<file path="src/rtl/ps2_key_event_ctrl_pkg.sv">
// rtl/ps2_key_event_ctrl_pkg.sv - shared constants and types for the PS/2 key event sequencer
// Purpose: scan-code prefix values, prefix-decoder state encoding, event word layout.
// Ports: none (package).
package ps2_key_event_ctrl_pkg;

    localparam logic [7:0] SC_EXT = 8'hE0;
    localparam logic [7:0] SC_BRK = 8'hF0;

    // Event word layout: {Ext, Break, Code[7:0]}
    localparam int EVT_W       = 10;
    localparam int EVT_EXT_BIT = 9;
    localparam int EVT_BRK_BIT = 8;
    localparam int EVT_CODE_LO = 0;

    typedef enum logic [1:0] {
        ST_IDLE   = 2'd0,
        ST_EXT    = 2'd1,
        ST_BRK    = 2'd2,
        ST_EXTBRK = 2'd3
    } state_t;

    function automatic logic [EVT_W-1:0] make_evt(input logic ext, input logic brk,
                                                  input logic [7:0] code);
        logic [EVT_W-1:0] e;
        e = '0;
        e[EVT_EXT_BIT]               = ext;
        e[EVT_BRK_BIT]               = brk;
        e[EVT_CODE_LO +: 8]          = code;
        return e;
    endfunction

endpackage

</file>
<file path="src/rtl/ps2_key_event_ctrl_if.sv">
// rtl/ps2_key_event_ctrl_if.sv - scan-byte input and key-event output bundle
// Purpose: groups the receiver-side byte stream and the consumer-side event stream.
// Ports (signals):
//   ScanByte/ScanValid/ScanErr : byte stream from the PS/2 frame receiver
//   EvtData/EvtValid/EvtReady  : key-event queue head with valid/ready handshake
//   Strobe/Overflow/ErrCount   : display strobe, sticky drop flag, error counter
// Modports: master = receiver + consumer side, slave = the sequencer.
interface ps2_key_event_ctrl_if;
    import ps2_key_event_ctrl_pkg::*;

    logic [7:0]       ScanByte;
    logic             ScanValid;
    logic             ScanErr;
    logic [EVT_W-1:0] EvtData;
    logic             EvtValid;
    logic             EvtReady;
    logic             Strobe;
    logic             Overflow;
    logic [7:0]       ErrCount;

    modport master (
        output ScanByte, ScanValid, ScanErr, EvtReady,
        input  EvtData, EvtValid, Strobe, Overflow, ErrCount
    );

    modport slave (
        input  ScanByte, ScanValid, ScanErr, EvtReady,
        output EvtData, EvtValid, Strobe, Overflow, ErrCount
    );

endinterface

</file>
<file path="src/rtl/ps2_key_event_ctrl_evt_fifo.sv">
// rtl/ps2_key_event_ctrl_evt_fifo.sv - synchronous count-based event FIFO with sticky overflow
// Purpose: holds key events until the consumer takes them.
// Ports:
//   Clk, Reset_n          : clock, synchronous active-low reset
//   push, push_data       : write request and word
//   pop_req               : consumer ready; ignored while empty
//   head_data, valid      : head entry (combinational from storage), non-empty flag
//   overflow              : sticky, set when a push is dropped because the FIFO is full
module ps2_evt_fifo #(
    parameter int WIDTH = 10,
    parameter int DEPTH = 4
) (
    input  logic             Clk,
    input  logic             Reset_n,
    input  logic             push,
    input  logic [WIDTH-1:0] push_data,
    input  logic             pop_req,
    output logic [WIDTH-1:0] head_data,
    output logic             valid,
    output logic             overflow
);

    localparam int AW = (DEPTH > 1) ? $clog2(DEPTH) : 1;

    logic [WIDTH-1:0] mem [DEPTH];
    logic [AW-1:0]    wr_ptr;
    logic [AW-1:0]    rd_ptr;
    logic [AW:0]      count;
    logic             full;
    logic             empty;
    logic             do_push;
    logic             do_pop;

    assign full      = (count == (AW+1)'(DEPTH));
    assign empty     = (count == '0);
    assign do_pop    = pop_req & ~empty;
    // A pop in the same cycle frees the slot, so a push into a full FIFO still lands.
    assign do_push   = push & (~full | do_pop);
    assign head_data = mem[rd_ptr];
    assign valid     = ~empty;

    always_ff @(posedge Clk) begin
        if (!Reset_n) begin
            for (int i = 0; i < DEPTH; i++) begin
                mem[i] <= '0;
            end
            wr_ptr   <= '0;
            rd_ptr   <= '0;
            count    <= '0;
            overflow <= 1'b0;
        end else begin
            if (do_push) begin
                mem[wr_ptr] <= push_data;
                wr_ptr      <= wr_ptr + 1'b1;
            end
            if (do_pop) begin
                rd_ptr <= rd_ptr + 1'b1;
            end
            case ({do_push, do_pop})
                2'b10:   count <= count + 1'b1;
                2'b01:   count <= count - 1'b1;
                default: count <= count;
            endcase
            if (push && !do_push) begin
                overflow <= 1'b1;
            end
        end
    end

endmodule

</file>
<file path="src/rtl/ps2_key_event_ctrl.sv">
// rtl/ps2_key_event_ctrl.sv - PS/2 scan-code prefix decoder, repeat filter, event queue and strobe
// Purpose: turns received scan bytes into {Ext, Break, Code} key events, drops typematic
//   repeats of the held key, queues events, and stretches each accepted make into Strobe.
// Ports:
//   Clk, Reset_n : clock, synchronous active-low reset
//   bus (slave)  : ScanByte/ScanValid/ScanErr in, EvtData/EvtValid/EvtReady event
//                  handshake, Strobe, Overflow (sticky), ErrCount (saturating)
module ps2_key_event_ctrl
    import ps2_key_event_ctrl_pkg::*;
#(
    parameter int STROBE_CYCLES   = 10_000_000,
    parameter int FIFO_DEPTH      = 4,
    parameter int SUPPRESS_REPEAT = 1
) (
    input  logic                 Clk,
    input  logic                 Reset_n,
    ps2_key_event_ctrl_if.slave  bus
);

    localparam int              CW          = $clog2(STROBE_CYCLES + 1);
    localparam logic [CW-1:0]   STROBE_LOAD = CW'(STROBE_CYCLES);

    state_t           state;
    state_t           state_nx;
    logic             emit;
    logic             e_ext;
    logic             e_brk;
    logic             proto_err;
    logic             matches_held;
    logic             suppress;
    logic             accept;
    logic             count_err;

    logic             held_valid;
    logic             held_ext;
    logic [7:0]       held_code;
    logic             push_q;
    logic [EVT_W-1:0] push_data_q;
    logic [CW-1:0]    strobe_cnt;
    logic [7:0]       err_cnt;

    // Prefix decode for the byte presented this cycle.
    always_comb begin
        state_nx  = state;
        emit      = 1'b0;
        e_ext     = 1'b0;
        e_brk     = 1'b0;
        proto_err = 1'b0;
        if (bus.ScanValid) begin
            if (bus.ScanErr) begin
                state_nx = ST_IDLE;
            end else begin
                case (state)
                    ST_IDLE: begin
                        if (bus.ScanByte == SC_EXT)      state_nx = ST_EXT;
                        else if (bus.ScanByte == SC_BRK) state_nx = ST_BRK;
                        else                             emit     = 1'b1;
                    end
                    ST_EXT: begin
                        if (bus.ScanByte == SC_BRK) begin
                            state_nx = ST_EXTBRK;
                        end else begin
                            state_nx  = ST_IDLE;
                            proto_err = (bus.ScanByte == SC_EXT);
                            emit      = (bus.ScanByte != SC_EXT);
                            e_ext     = 1'b1;
                        end
                    end
                    ST_BRK, ST_EXTBRK: begin
                        state_nx  = ST_IDLE;
                        proto_err = (bus.ScanByte == SC_EXT) || (bus.ScanByte == SC_BRK);
                        emit      = !proto_err;
                        e_ext     = (state == ST_EXTBRK);
                        e_brk     = 1'b1;
                    end
                    default: state_nx = ST_IDLE;
                endcase
            end
        end
    end

    assign matches_held = held_valid && (held_ext == e_ext) && (held_code == bus.ScanByte);
    assign suppress     = (SUPPRESS_REPEAT != 0) && emit && !e_brk && matches_held;
    assign accept       = emit && !suppress;
    assign count_err    = bus.ScanValid && (bus.ScanErr || proto_err);

    always_ff @(posedge Clk) begin
        if (!Reset_n) begin
            state       <= ST_IDLE;
            held_valid  <= 1'b0;
            held_ext    <= 1'b0;
            held_code   <= '0;
            push_q      <= 1'b0;
            push_data_q <= '0;
            strobe_cnt  <= '0;
            err_cnt     <= '0;
        end else begin
            state       <= state_nx;
            // Push is staged one cycle so the FIFO write lands on the following edge.
            push_q      <= accept;
            push_data_q <= make_evt(e_ext, e_brk, bus.ScanByte);
            if (accept && !e_brk) begin
                held_valid <= 1'b1;
                held_ext   <= e_ext;
                held_code  <= bus.ScanByte;
                strobe_cnt <= STROBE_LOAD;
            end else begin
                if (accept && e_brk && matches_held) begin
                    held_valid <= 1'b0;
                end
                if (strobe_cnt != '0) begin
                    strobe_cnt <= strobe_cnt - 1'b1;
                end
            end
            if (count_err && (err_cnt != 8'hFF)) begin
                err_cnt <= err_cnt + 1'b1;
            end
        end
    end

    ps2_evt_fifo #(
        .WIDTH (EVT_W),
        .DEPTH (FIFO_DEPTH)
    ) u_fifo (
        .Clk       (Clk),
        .Reset_n   (Reset_n),
        .push      (push_q),
        .push_data (push_data_q),
        .pop_req   (bus.EvtReady),
        .head_data (bus.EvtData),
        .valid     (bus.EvtValid),
        .overflow  (bus.Overflow)
    );

    assign bus.Strobe   = (strobe_cnt != '0);
    assign bus.ErrCount = err_cnt;

endmodule

</file>
<file path="src/flat_wrapper.sv">
// flat-port wrapper written by rule: the top's interface ports become plain ports
module ps2_key_event_ctrl_flat import ps2_key_event_ctrl_pkg::*;
#(
    parameter int STROBE_CYCLES   = 10_000_000,
    parameter int FIFO_DEPTH      = 4,
    parameter int SUPPRESS_REPEAT = 1
)
  (Clk, Reset_n, bus_ScanByte, bus_ScanValid, bus_ScanErr, bus_EvtReady, bus_EvtData, bus_EvtValid, bus_Strobe, bus_Overflow, bus_ErrCount);
  ps2_key_event_ctrl_if bus_i ();
  input  logic Clk;
  input  logic Reset_n;
  input wire logic [$bits(bus_i.ScanByte)-1:0] bus_ScanByte;
  input wire logic [$bits(bus_i.ScanValid)-1:0] bus_ScanValid;
  input wire logic [$bits(bus_i.ScanErr)-1:0] bus_ScanErr;
  input wire logic [$bits(bus_i.EvtReady)-1:0] bus_EvtReady;
  output wire logic [$bits(bus_i.EvtData)-1:0] bus_EvtData;
  output wire logic [$bits(bus_i.EvtValid)-1:0] bus_EvtValid;
  output wire logic [$bits(bus_i.Strobe)-1:0] bus_Strobe;
  output wire logic [$bits(bus_i.Overflow)-1:0] bus_Overflow;
  output wire logic [$bits(bus_i.ErrCount)-1:0] bus_ErrCount;
  assign bus_i.ScanByte = bus_ScanByte;
  assign bus_i.ScanValid = bus_ScanValid;
  assign bus_i.ScanErr = bus_ScanErr;
  assign bus_i.EvtReady = bus_EvtReady;
  assign bus_EvtData = bus_i.EvtData;
  assign bus_EvtValid = bus_i.EvtValid;
  assign bus_Strobe = bus_i.Strobe;
  assign bus_Overflow = bus_i.Overflow;
  assign bus_ErrCount = bus_i.ErrCount;
  ps2_key_event_ctrl #(.STROBE_CYCLES(STROBE_CYCLES), .FIFO_DEPTH(FIFO_DEPTH), .SUPPRESS_REPEAT(SUPPRESS_REPEAT)) u_core (.Clk(Clk), .Reset_n(Reset_n), .bus(bus_i));
endmodule
</file>
<file path="config.mk">
export PLATFORM = ihp-sg13g2
export DESIGN_NAME = ps2_key_event_ctrl_flat
export DESIGN_NICKNAME = d
export VERILOG_FILES = /design/src/rtl/ps2_key_event_ctrl_pkg.sv /design/src/rtl/ps2_key_event_ctrl_if.sv /design/src/rtl/ps2_key_event_ctrl_evt_fifo.sv /design/src/rtl/ps2_key_event_ctrl.sv /design/src/flat_wrapper.sv
export SDC_FILE = /design/constraint.sdc
export NUM_CORES = 1
export LEC_CHECK = 0
export BUFFER_PORTS_ARGS = -buffer_cell sg13g2_buf_1
export CELL_PAD_IN_SITES_DETAIL_PLACEMENT = 1
export CELL_PAD_IN_SITES_GLOBAL_PLACEMENT = 2
export CORE_MARGIN = 20
export CORE_UTILIZATION = 42
export DETAILED_ROUTE_END_ITERATION = 12
export GPL_ROUTABILITY_DRIVEN = 0
export PLACE_DENSITY = 0.81
export SYNTH_ARGS = -nofsm -noshare
export SYNTH_HDL_FRONTEND = slang
export SYNTH_SLANG_ARGS = --single-unit
</file>
<file path="constraint.sdc">
create_clock -name Clk -period 1.5 [get_ports Clk]
set_input_delay 0.15 -clock Clk [delete_from_list [all_inputs] [get_ports Clk]]
set_output_delay 0.15 -clock Clk [all_outputs]
set_load 0.005 [all_outputs]
</file>
# Word-level counts from Yosys, hierarchy flattened
# Memories as Yosys holds them, arrays and structs flattened. A register that Yosys moved wholly into a read port is not among the register bits.
# Cells that the tools add are included.
[word_totals]
memories = 1
mem_bits_rw = 40
mem_bits_ro = 0
latch_bits = 0
ff_bits = 63
output_inout_bits = 21
elab_cells = 101
[classes]
reduce_logical = 27
n_bitwise = 6
shift = 0
addsub = 6
n_lt_le_gt_ge = 0
div = 0
muxes = 35
mul = 0
eq_ne = 13
[mem_list]
columns = ["memory", "words", "word_bits", "rd", "rd_clocked_by_memory_dff", "write_ports", "line_no", "source"]
rows = [
  ["u_core.u_fifo.mem", 4, 10, 1, 1, 4, "ps2_key_event_ctrl_evt_fifo.sv:25", "logic [WIDTH-1:0] mem [DEPTH];"],
]
[op_table]
columns = ["operator", "count"]
rows = [
  ["2-to-1 mux 24 bit", 2],
  ["nonzero test 24 bit", 1],
  ["subtractor 24 x 1 -> 24 bit (second input constant)", 1],
  ["2-to-1 mux 1 bit", 20],
  ["== test 8 bit (second input constant)", 2],
  ["inequality test 8 bit (second input constant)", 2],
  ["2-to-1 mux 2 bit", 7],
  ["logical AND 1 bit", 11],
  ["2-to-1 mux 10 bit", 1],
  ["OR reduction 10 bit", 1],
  ["adder 8 x 1 -> 8 bit (second input constant)", 1],
  ["== test 8 bit", 1],
  ["== test 2 bit (second input constant)", 3],
  ["one-hot mux 2 bit (3 select lines)", 1],
  ["one-hot mux 3 bit (2 select lines)", 1],
  ["nonzero test 2 bit", 3],
  ["adder 2 x 1 -> 2 bit (second input constant)", 2],
  ["== test 2 x 1 -> 1 bit (second input constant)", 2],
  ["zero test 1 bit", 4],
  ["inequality test 4 x 2 -> 1 bit (second input constant)", 1],
  ["one-hot mux 1 bit (2 select lines)", 2],
  ["OR reduction 2 bit", 2],
  ["adder 3 x 1 -> 3 bit (second input constant)", 1],
  ["== test 3 bit (second input constant)", 1],
  ["other kinds (10)", 14],
]

# Depth between registers and ports, before layout
# Gate-level depths: netlist (run 1).
[depth]
ltp_word = 15
ltp_mapped = 9

# By module
# From an unflattened synthesis (run 1), not the netlist that was laid out.
[unflattened]
hier_cells = 598
area_unflattened_um2 = 10300.0
[modules_own_cells]
columns = ["module", "cells_each", "n_inst", "area_each_um2"]
rows = [
  ["ps2_key_event_ctrl", 347, 1, 5676.9],
  ["ps2_evt_fifo", 251, 1, 4623.1],
]

# Worst setup path before layout (run 1)
# OpenSTA, ideal clock, no wires.
[synth_timing]
path_type = "register -> register"
start = "register u_core.strobe_cnt[20]"
end = "register u_core.strobe_cnt[10]"
stages_incl_launch_ff = 7
period_less_slack_ns = 1.167
arrival_ns = 1.048
path_buffers = 1
setup_slack_ns = 0.333
path_cell_list = "dfrbpq_1 nor4_1 and4_1 buf_2 a21oi_1 mux2_1 a21o_1"
[synth_between]
elab_chain_cells = 2
[synth_rtl]
columns = ["element", "line_no", "source"]
rows = [
  ["from (decl)", "ps2_key_event_ctrl.sv:39", "logic [CW-1:0] strobe_cnt;"],
  ["from (signal assigned)", "ps2_key_event_ctrl.sv:112", "strobe_cnt <= strobe_cnt - 1'b1;"],
  ["nonzero test 24 bit", "ps2_key_event_ctrl.sv:111", "if (strobe_cnt != '0) begin"],
  ["nonzero test 2 bit (no source line)", "--", ""],
]
# No other way between the ends.
# A chain may end at the register's enable or synchronous reset.

# Worst setup path after layout (run 1)
[layout_timing]
start = "register u_core.strobe_cnt[15]"
end = "output port bus_Strobe"
[layout_between]
elab_chain_cells = 1
[layout_rtl]
columns = ["element", "line_no", "source"]
rows = [
  ["nonzero test 24 bit", "ps2_key_event_ctrl.sv:135", "assign bus.Strobe = (strobe_cnt != '0);"],
  ["to (decl)", "flat_wrapper.sv:18", "output wire logic [$bits(bus_i.Strobe)-1:0] bus_Strobe;"],
]
# No other way between the ends.

==> results of run 1 <==
## synth_stat cells
library cell	n	area (um2)
buf_2	13	118
nor4_1	10	109
nand3_1	18	163
nor2_1	32	232
nand2b_1	8	72.6
buf_4	3	43.5
and2_1	31	281
mux2_1	20	363
nand2_1	61	443
nand4_1	14	152
o21ai_1	67	608
nor3_1	16	145
mux4_1	10	381
tiehi	1	7.26
a21oi_1	22	200
xor2_1	5	72.6
buf_1	24	174
a22oi_1	1	10.8
nor2b_2	1	12.7
and4_1	4	58.1
nor3_2	1	16.3
or3_1	4	50.8
a21o_1	14	178
nor2b_1	9	81.6
xnor2_1	15	218
inv_1	32	174
a221oi_1	2	29.0
or2_1	3	27.2
nor4_2	2	43.5
nand3b_1	3	38.1
dfrbpq_1	105	5140
and3_1	7	88.9
## state kept, by name, indices dropped and copies added (netlist names), named ones only
name / flops
u_core.u_fifo.mem: 40
u_core.strobe_cnt: 24
u_core.push_data_q: 10
u_core.bus.ErrCount: 8
u_core.held_code: 8
u_core.u_fifo.count: 3
u_core.state: 2
u_core.u_fifo.rd_ptr: 2
u_core.u_fifo.wr_ptr: 2
u_core.held_ext: 1
u_core.held_valid: 1
u_core.push_q: 1
u_core.u_fifo.overflow: 1
## metrics by stage
stage          hold WS [ns]  worst slack, ns  power (mW)
6_report             0.0602            0.114        7.40
5_1_grt              0.0625          0.00739        7.67
4_1_cts              0.0541           0.0273        7.43
3_5_place_dp          0.288           0.0318        4.97
3_3_place_gp          0.281            0.108        4.95
2_1_floorplan         0.237            0.333        4.74
## power groups by stage
stage	logic [mW]	clock network, mW	registers, mW
2_1_floorplan	0.599	0	4.14
3_3_place_gp	0.777	0	4.17
3_5_place_dp	0.797	0	4.18
4_1_cts	0.805	2.48	4.14
5_1_grt	0.921	2.59	4.17
6_report	0.825	2.43	4.15
## final cells by class
class	count	area [um2]
Timing Repair Buffer	88	697
Tie cell	105	762
Inverter	32	174
Multi-Input combinational cell	380	4110
Fill cell	1510	10700
Clock inverter	7	38.1
Clock buffer	17	749
Sequential cell	105	5140
## per-layer routing
metal / share of wire (%) / track usage, %
Metal2: 60 / 18.4
Metal3: 39 / 9.32
Metal4: 0.78 / 0
Metal5: 0.035 / 0
## path summary, 6_finish.rpt
kind | start | endpoint | slack (ns)
setup / recovery | u_core.strobe_cnt[15] | bus_Strobe | 0.11
hold / removal | bus_ScanByte[6] | u_core.push_data_q[6] | 0.06
setup reg to reg | u_core.held_code[2] | u_core.held_valid | 0.14
hold reg to reg | u_core.u_fifo.overflow | u_core.u_fifo.overflow | 0.29
## logic make-up after synthesis
| family | Yosys count | synth area share [%] |
|---|---|---|
| buf+inv | 72 | 5.24 |
| flops | 105 | 52.8 |
| mux | 30 | 7.64 |
| other cells | 1 | 0.0745 |
| xor+xnor | 20 | 2.98 |
| compound gates | 106 | 10.5 |
| simple gates | 224 | 20.7 |
## timing repair
| item | in CTS | in global routing |
|---|---|---|
| setup endpoints to repair | 1 | 2 |
| pin swaps | 0 | 2 |
| gates resized for setup | 1 | 3 |
| setup buffers | 0 | 2 |
==> flow_summary.json, run 1 <==
{
  "setup_tns_ns": 0,
  "cp-start-kind": "flop",
  "ys_warn_count": 1,
  "crit_chain": "nor4_1 > and4_2 > nand2_1 > buf_1",
  "synth_area_um2": 9740,
  "cp.depth": 4,
  "crit_slowest_cell": "and4_2",
  "insertion_delay_ns": 0.30,
  "final_area_um2": 11700,
  "failed_checks": "fanout limit",
  "fin_crit_sh_pct": 92.4,
  "num_vias": 4133,
  "drc": 0,
  "finalSetupViolations": 0,
  "clk_pin_slew_ns": 0.03,
  "synthCells": 558,
  "core-area_um2": 22400,
  "comb_power_share_pct": 11.1,
  "pwr-share-clk_pct": 32.9,
  "ys_types": 32,
  "end_kind": "primary output",
  "slew_headroom_pct": 87.6,
  "outcome": "finished with violations",
  "power.density_nw_per_um2": 634,
  "pwr-share-seq_pct": 56.0,
  "die_area_um2": 37000,
  "antenna_found_initial": 0,
  "diodes": 0,
  "grt_pass1_vias": 4456,
  "grt_start_max_net_pins": 17,
  "cp_max_fo": 7,
  "wl_metal3_um": 6770,
  "ir_drop_v": 0.00625,
  "worstPathRequired_ns": 1.35,
  "period_needed_ns": 1.39,
  "drtIter0Drc": 157,
  "syn2layout_area_growth_pct": 19.9,
  "power.internal_mw": 6.01,
  "tritoncts": "done",
  "wl_um": 17300,
  "place_area_um2": 10800,
  "hold_class": "input pin to flop",
  "portBuffers": 33,
  "track_usage_pct": 6.66,
  "syn_avg_cell_area_um2": 17.4,
  "cellLeakagePower_nw": 655,
  "first_pass_iters": 4,
  "avgViaCountPerCell": 5.63,
  "layout-drive-gt1-share_pct": 5.04,
  "grt_pass1_wl_um": 28400,
  "cp.arrival_ns": 1.24,
  "rsz0062_at_grt": "false",
  "worstMarginPinSlew_ns": 0.312,
  "p_switching_mw": 1.40,
  "die_w_um": 192,
  "io_pins": 34,
  "max_freq_mhz": 722,
  "die_h_um": 192,
  "metal2Wirelength_um": 10400,
  "grt-ovfl-total": 0,
  "slew_violations": 0,
  "final_nets": 742,
  "mostFrequentLayoutCells": "dfrbpq_1, tiehi, buf_1",
  "hold_viol": 0,
  "h-tree-depth": 4,
  "critPathMaxStageDelay_ns": 0.30,
  "cts_root_buf": "buf_8",
  "initial_core_util_pct": 43.5,
  "p_sw_share_pct": 18.9,
  "ys_seq_elements": 105,
  "crit_buf_inv": 1,
  "fin_skew_ns": 0.00627,
  "dp_cells": 708,
  "rows": 39,
  "crit_family": "simple AND/OR/NAND/NOR gates",
  "wl_per_cell_um": 23.6,
  "utilization_pct": 52.2,
  "clk_path_buf_depth": 2,
  "cap_violations": 0,
  "taps": 0,
  "reg2reg_depth": 5,
  "numCtsBuffers": 17,
  "cts_sinks": 105,
  "cts_hold_buf": 0,
  "yosysSeqAreaShare_pct": 52.8,
  "critical_path_class": "flop to primary output",
  "ant_nets": 0,
  "drv_fanout": 1,
  "hpwlAfterDp_um": 13700,
  "route.metal4.wl_um": 136,
  "layoutNonFillerInstCount": 734,
  "hold_path_depth": 2
}
(Power assumes the default switching activity.)
==> inputs of run 2 (changes only) <==
==> constraint.sdc (replaced) <==
create_clock -name Clk -period 1.5 [get_ports Clk]
set_input_delay 0.3 -clock Clk [delete_from_list [all_inputs] [get_ports Clk]]
set_output_delay 0.3 -clock Clk [all_outputs]
set_load 0.005 [all_outputs]
==> run 2 against run 1 <==
The flow still finishes with violations (fanout limit). Worst setup slack worse by 0.11 ns. Via count rose by 2.4%. Sequential share of layout area decreased by 0.68 points. Global-route usage increased by 0.064 points. Critical path depth is 1 higher. First-iteration DRC count up 17%. Sequential power about the same. Critical path type unchanged.
==> flow_summary.json, run 2 (synthesis gave the netlist of run 1 again) <==
{
  "outcome": "finished with violations",
  "failed_checks": "fanout limit",
  "worstMarginPinSlew_ns": 0.347,
  "pwr-share-seq_pct": 55.3,
  "grt-ovfl-total": 0,
  "cp_max_fo": 5,
  "clk_path_buf_depth": 2,
  "antenna_found_initial": 0,
  "power.density_nw_per_um2": 634,
  "hpwlAfterDp_um": 13600,
  "power.internal_mw": 6.06,
  "utilization_pct": 53.1,
  "tritoncts": "done",
  "hold_viol": 0,
  "syn2layout_area_growth_pct": 21.9,
  "p_switching_mw": 1.45,
  "cap_violations": 0,
  "finalSetupViolations": 0,
  "avgViaCountPerCell": 5.64,
  "die_h_um": 192,
  "clk_pin_slew_ns": 0.03,
  "final_nets": 759,
  "insertion_delay_ns": 0.30,
  "wl_per_cell_um": 23.9,
  "end_kind": "primary output",
  "diodes": 0,
  "pwr-share-clk_pct": 32.5,
  "grt_start_max_net_pins": 17,
  "cellLeakagePower_nw": 645,
  "route.metal4.wl_um": 234,
  "drtIter0Drc": 184,
  "numCtsBuffers": 17,
  "drv_fanout": 1,
  "die_w_um": 192,
  "layout-drive-gt1-share_pct": 7.06,
  "slew_headroom_pct": 86.1,
  "grt_pass1_vias": 4517,
  "wl_um": 18000,
  "ir_drop_v": 0.00599,
  "metal2Wirelength_um": 10900,
  "h-tree-depth": 4,
  "num-fill-cells": 1494,
  "io_pins": 34,
  "p_sw_share_pct": 19.3,
  "portBuffers": 33,
  "taps": 0,
  "wl_metal3_um": 6800,
  "die_area_um2": 37000,
  "initial_core_util_pct": 43.5,
  "worstPathRequired_ns": 1.20,
  "grt_pass1_wl_um": 28800,
  "fin_crit_sh_pct": 100,
  "track_usage_pct": 6.73,
  "first_pass_iters": 4,
  "cts_sinks": 105,
  "comb_power_share_pct": 12.2,
  "num_vias": 4232,
  "largest_registers": "u_core.u_fifo.mem (40), u_core.strobe_cnt (24), u_core.push_data_q (10)",
  "hold_class": "input pin to flop",
  "fin_skew_ns": 0.00877,
  "drc": 0,
  "max_freq_mhz": 667,
  "critical_path_class": "flop to primary output",
  "cp-start-kind": "flop",
  "rows": 39,
  "mostFrequentLayoutCells": "tiehi, dfrbpq_1, buf_1",
  "ant_nets": 0,
  "largest_reg_flops": 40,
  "cp.arrival_ns": 1.20,
  "max_flop_register": "u_core.u_fifo.mem",
  "period_needed_ns": 1.50,
  "setup_tns_ns": 0,
  "cts_root_buf": "buf_8",
  "core-area_um2": 22400,
  "slew_violations": 0,
  "layout_commonest_cell": "tiehi"
}
[run 2: cell count changes in the layout (fill, tap and decap cells not counted), sizes merged]
cell	before	now
buf	105	122
[run 2: path summary, 6_finish.rpt]
| kind | startpoint | to | slack, ns | cells past startpoint |
|---|---|---|---|---|
| worst max-delay path | u_core.strobe_cnt[0] | bus_Strobe | 0.0001 | 5 |
| worst min-delay path | bus_ScanByte[3] | u_core.push_data_q[3] | 0.19 | 2 |
| worst max register to register | u_core.strobe_cnt[3] | u_core.strobe_cnt[16] | 0.10 | 9 |
| worst min register to register | u_core.u_fifo.overflow | u_core.u_fifo.overflow | 0.29 | 2 |
[run 2: critical path: stages (launching register included)]
cell,delay [ns]
dfrbpq_1,0.21
nor4_2,0.22
buf_1,0.13
and3_2,0.19
nand2_2,0.07
buf_2,0.09
[run 2: repair_timing]
item,CTS,global route
pin swaps,2,3
resized for setup,7,9
setup endpoints to repair,1,3
setup buffers,2,4
hold buffers,0,0
[run 2: area by class of cell]
cell class | instances | area (um2) | share of cell area (%)
clock inverters | 7 | 38.1 | 0.321
multi-input cells | 380 | 4130 | 34.8
tie cells | 105 | 762 | 6.42
repair buffers | 105 | 860 | 7.25
inverters | 32 | 174 | 1.47
flip-flops and latches | 105 | 5150 | 43.4
clock buffers | 17 | 749 | 6.32
[run 2: per-stage QoR]
| step | instance area [um2] | setup slack [ns] | total power [mW] | hold slack [ns] | cells |
|---|---|---|---|---|---|
| after floorplan | 10500 | 0.202 | 4.74 | 0.272 | 662 |
| after global placement | 10900 | 0.00151 | 4.95 | 0.281 | 721 |
| after detailed placement | 10900 | -0.0973 | 4.99 | 0.289 | 721 |
| after CTS | 11800 | 0.00240 | 7.50 | 0.181 | 747 |
| after global routing | 11900 | -0.0411 | 7.78 | 0.190 | 751 |
| final | 11900 | 0.000141 | 7.52 | 0.191 | 751 |
[run 2: power by group through the flow]
stage	logic, mW	clock network [mW]	registers, mW
after global placement	0.783	0	4.17
after global routing	1.01	2.60	4.18
after detailed placement	0.808	0	4.18
after CTS	0.847	2.50	4.15
final	0.919	2.44	4.16
after floorplan	0.599	0	4.14
[run 2: per-layer routing]
layer,GRT usage (%),vias up,part of all wire [%]
Metal3,9.17,31,38
Metal5,0,-,0
Metal2,18.9,1927,61
Metal4,0,0,1.3
Metal1,-,2274,-
==> inputs of run 3 (changes only) <==
--- a/config.mk
+++ b/config.mk
@@ -6,12 +6,14 @@
 export NUM_CORES = 1
 export LEC_CHECK = 0
 export BUFFER_PORTS_ARGS = -buffer_cell sg13g2_buf_1
+export CAP_MARGIN = 0
 export CELL_PAD_IN_SITES_DETAIL_PLACEMENT = 1
 export CELL_PAD_IN_SITES_GLOBAL_PLACEMENT = 2
 export CORE_MARGIN = 20
 export CORE_UTILIZATION = 42
 export DETAILED_ROUTE_END_ITERATION = 12
 export GPL_ROUTABILITY_DRIVEN = 0
+export MAX_ROUTING_LAYER = Metal4
 export PLACE_DENSITY = 0.81
 export SYNTH_ARGS = -nofsm -noshare
 export SYNTH_HDL_FRONTEND = slang
==> run 3 against run 2 <==
The flow still finishes with violations (fanout limit). Clock power about the same. Sequential share of layout area up 0.10 points. Flip-flop and latch count stayed put. Design area shrank 0.28%. Largest power group unchanged. Highest routed layer unchanged.
==> flow_summary.json, run 3 (synthesis gave the netlist of run 1 again) <==
{
  "p_sw_share_pct": 19.1,
  "period_needed_ns": 1.46,
  "final_nets": 758,
  "pwr-share-clk_pct": 32.6,
  "power.internal_mw": 6.04,
  "core-area_um2": 22400,
  "largest_registers": "u_core.u_fifo.mem (40), u_core.strobe_cnt (24), u_core.push_data_q (10)",
  "insertion_delay_ns": 0.30,
  "antenna_found_initial": 0,
  "crit_path_start": "u_core.strobe_cnt[0]",
  "cp_max_fo": 5,
  "dp_cells": 721,
  "power.density_nw_per_um2": 632,
  "r2r_start": "u_core.strobe_cnt[3]",
  "num_vias": 4232,
  "diodes": 0,
  "hpwlAfterDp_um": 13600,
  "dpl_worst_slack_ns": -0.0973,
  "utilization_pct": 52.9,
  "syn2layout_area_growth_pct": 21.5,
  "drc": 0,
  "ir_drop_v": 0.00598,
  "numCtsBuffers": 17,
  "critical_path_class": "flop to primary output",
  "ant_nets": 0,
  "cp.arrival_ns": 1.16,
  "p_switching_mw": 1.43,
  "wl_per_cell_um": 23.8,
  "io_pins": 34,
  "grt_pass1_vias": 4541,
  "final_area_um2": 11800,
  "die_h_um": 192,
  "pwr-share-seq_pct": 55.6,
  "cts_root_buf": "buf_8",
  "worstPathRequired_ns": 1.20,
  "cts_hold_buf": 0,
  "tritoncts": "done",
  "hold_class": "input pin to flop",
  "die_w_um": 192,
  "hp-start": "bus_ScanByte[3]",
  "first_pass_iters": 4,
  "worstMarginPinSlew_ns": 0.347,
  "layout-drive-gt1-share_pct": 6.67,
  "setup_ws_ns": 0.0357,
  "mostFrequentLayoutCells": "tiehi, dfrbpq_1, buf_1",
  "fin_crit_sh_pct": 97.6,
  "taps": 0,
  "grt_start_max_net_pins": 17,
  "total_power_mw": 7.47,
  "h-tree-depth": 4,
  "clk_pin_slew_ns": 0.03,
  "max_flop_register": "u_core.u_fifo.mem",
  "clk_path_buf_depth": 2,
  "layout_commonest_cell": "tiehi",
  "cap_violations": 0,
  "track_usage_pct": 9.34,
  "regArea_um2": 5150,
  "fin_skew_ns": 0.00669,
  "initial_core_util_pct": 43.5,
  "slew_violations": 0,
  "num-fill-cells": 1496,
  "layoutNonFillerInstCount": 750,
  "grt-ovfl-total": 0,
  "drtIter0Drc": 186,
  "comb_power_share_pct": 11.8,
  "cp-start-kind": "flop",
  "cellLeakagePower_nw": 646,
  "place_area_um2": 10900,
  "outcome": "finished with violations",
  "multi_input_area_um2": 4130,
  "avgViaCountPerCell": 5.64,
  "wl_um": 17900,
  "failed_checks": "fanout limit",
  "max_freq_mhz": 683,
  "die_area_um2": 37000,
  "drv_fanout": 1,
  "largest_reg_flops": 40,
  "end_kind": "primary output",
  "portBuffers": 33,
  "finalSetupViolations": 0,
  "grt_pass1_wl_um": 28900,
  "rows": 39,
  "hold_viol": 0,
  "cts_sinks": 105,
  "slew_headroom_pct": 86.2
}
==> run 3: final cells by class <==
| type | count | area share (%) |
|---|---|---|
| sequential | 105 | 43.5 |
| clock buffer | 17 | 6.33 |
| tie | 105 | 6.44 |
| multi-input combinational | 380 | 34.9 |
| inverter | 32 | 1.47 |
| clock inverter | 7 | 0.322 |
| timing repair buffer | 104 | 7.01 |
==> run 3: final timing paths <==
kind / end / slack [ns] / cells after the start
worst max-delay path: bus_Strobe / 0.04 / 5
worst min-delay path: u_core.push_data_q[3] / 0.20 / 2
worst max register to register: u_core.strobe_cnt[23] / 0.13 / 8
worst min register to register: u_core.u_fifo.overflow / 0.29 / 2
==> run 3: metal layers <==
metal	vias to the layer above	global-route usage [%]	wire length, um
Metal1	2276	-	-
Metal3	38	9.17	6780
Metal2	1918	18.9	10800
Metal5	-	-	0
Metal4	0	0	315
==> run 3: timing repair <==
action	in CTS	in global routing
setup buffers	2	3
pin swaps	2	2
gates resized for setup	7	6
endpoints found under the setup margin	1	2
==> run 3: power by group through the flow <==
stage | logic [mW] | registers (mW) | clock network, mW
after detailed placement | 0.808 | 4.18 | 0
final | 0.883 | 4.16 | 2.44
after global routing | 0.984 | 4.17 | 2.60
after CTS | 0.847 | 4.15 | 2.50
after global placement | 0.783 | 4.17 | 0
after floorplan | 0.599 | 4.14 | 0
==> run 3: per-stage QoR <==
step	setup TNS, ns	hold slack, ns
finish	0	0.197
global route	-0.0492	0.194
CTS	0	0.181
detailed placement	-1.47	0.289
global placement	0	0.281
floorplan	0	0.272
==> run 3: critical path, cell delays in order, from the launching register on <==
cell and delay [ns]:
dfrbpq_1 0.21, nor4_2 0.20, buf_1 0.12, and3_2 0.19, nand2_2 0.07, buf_2 0.08
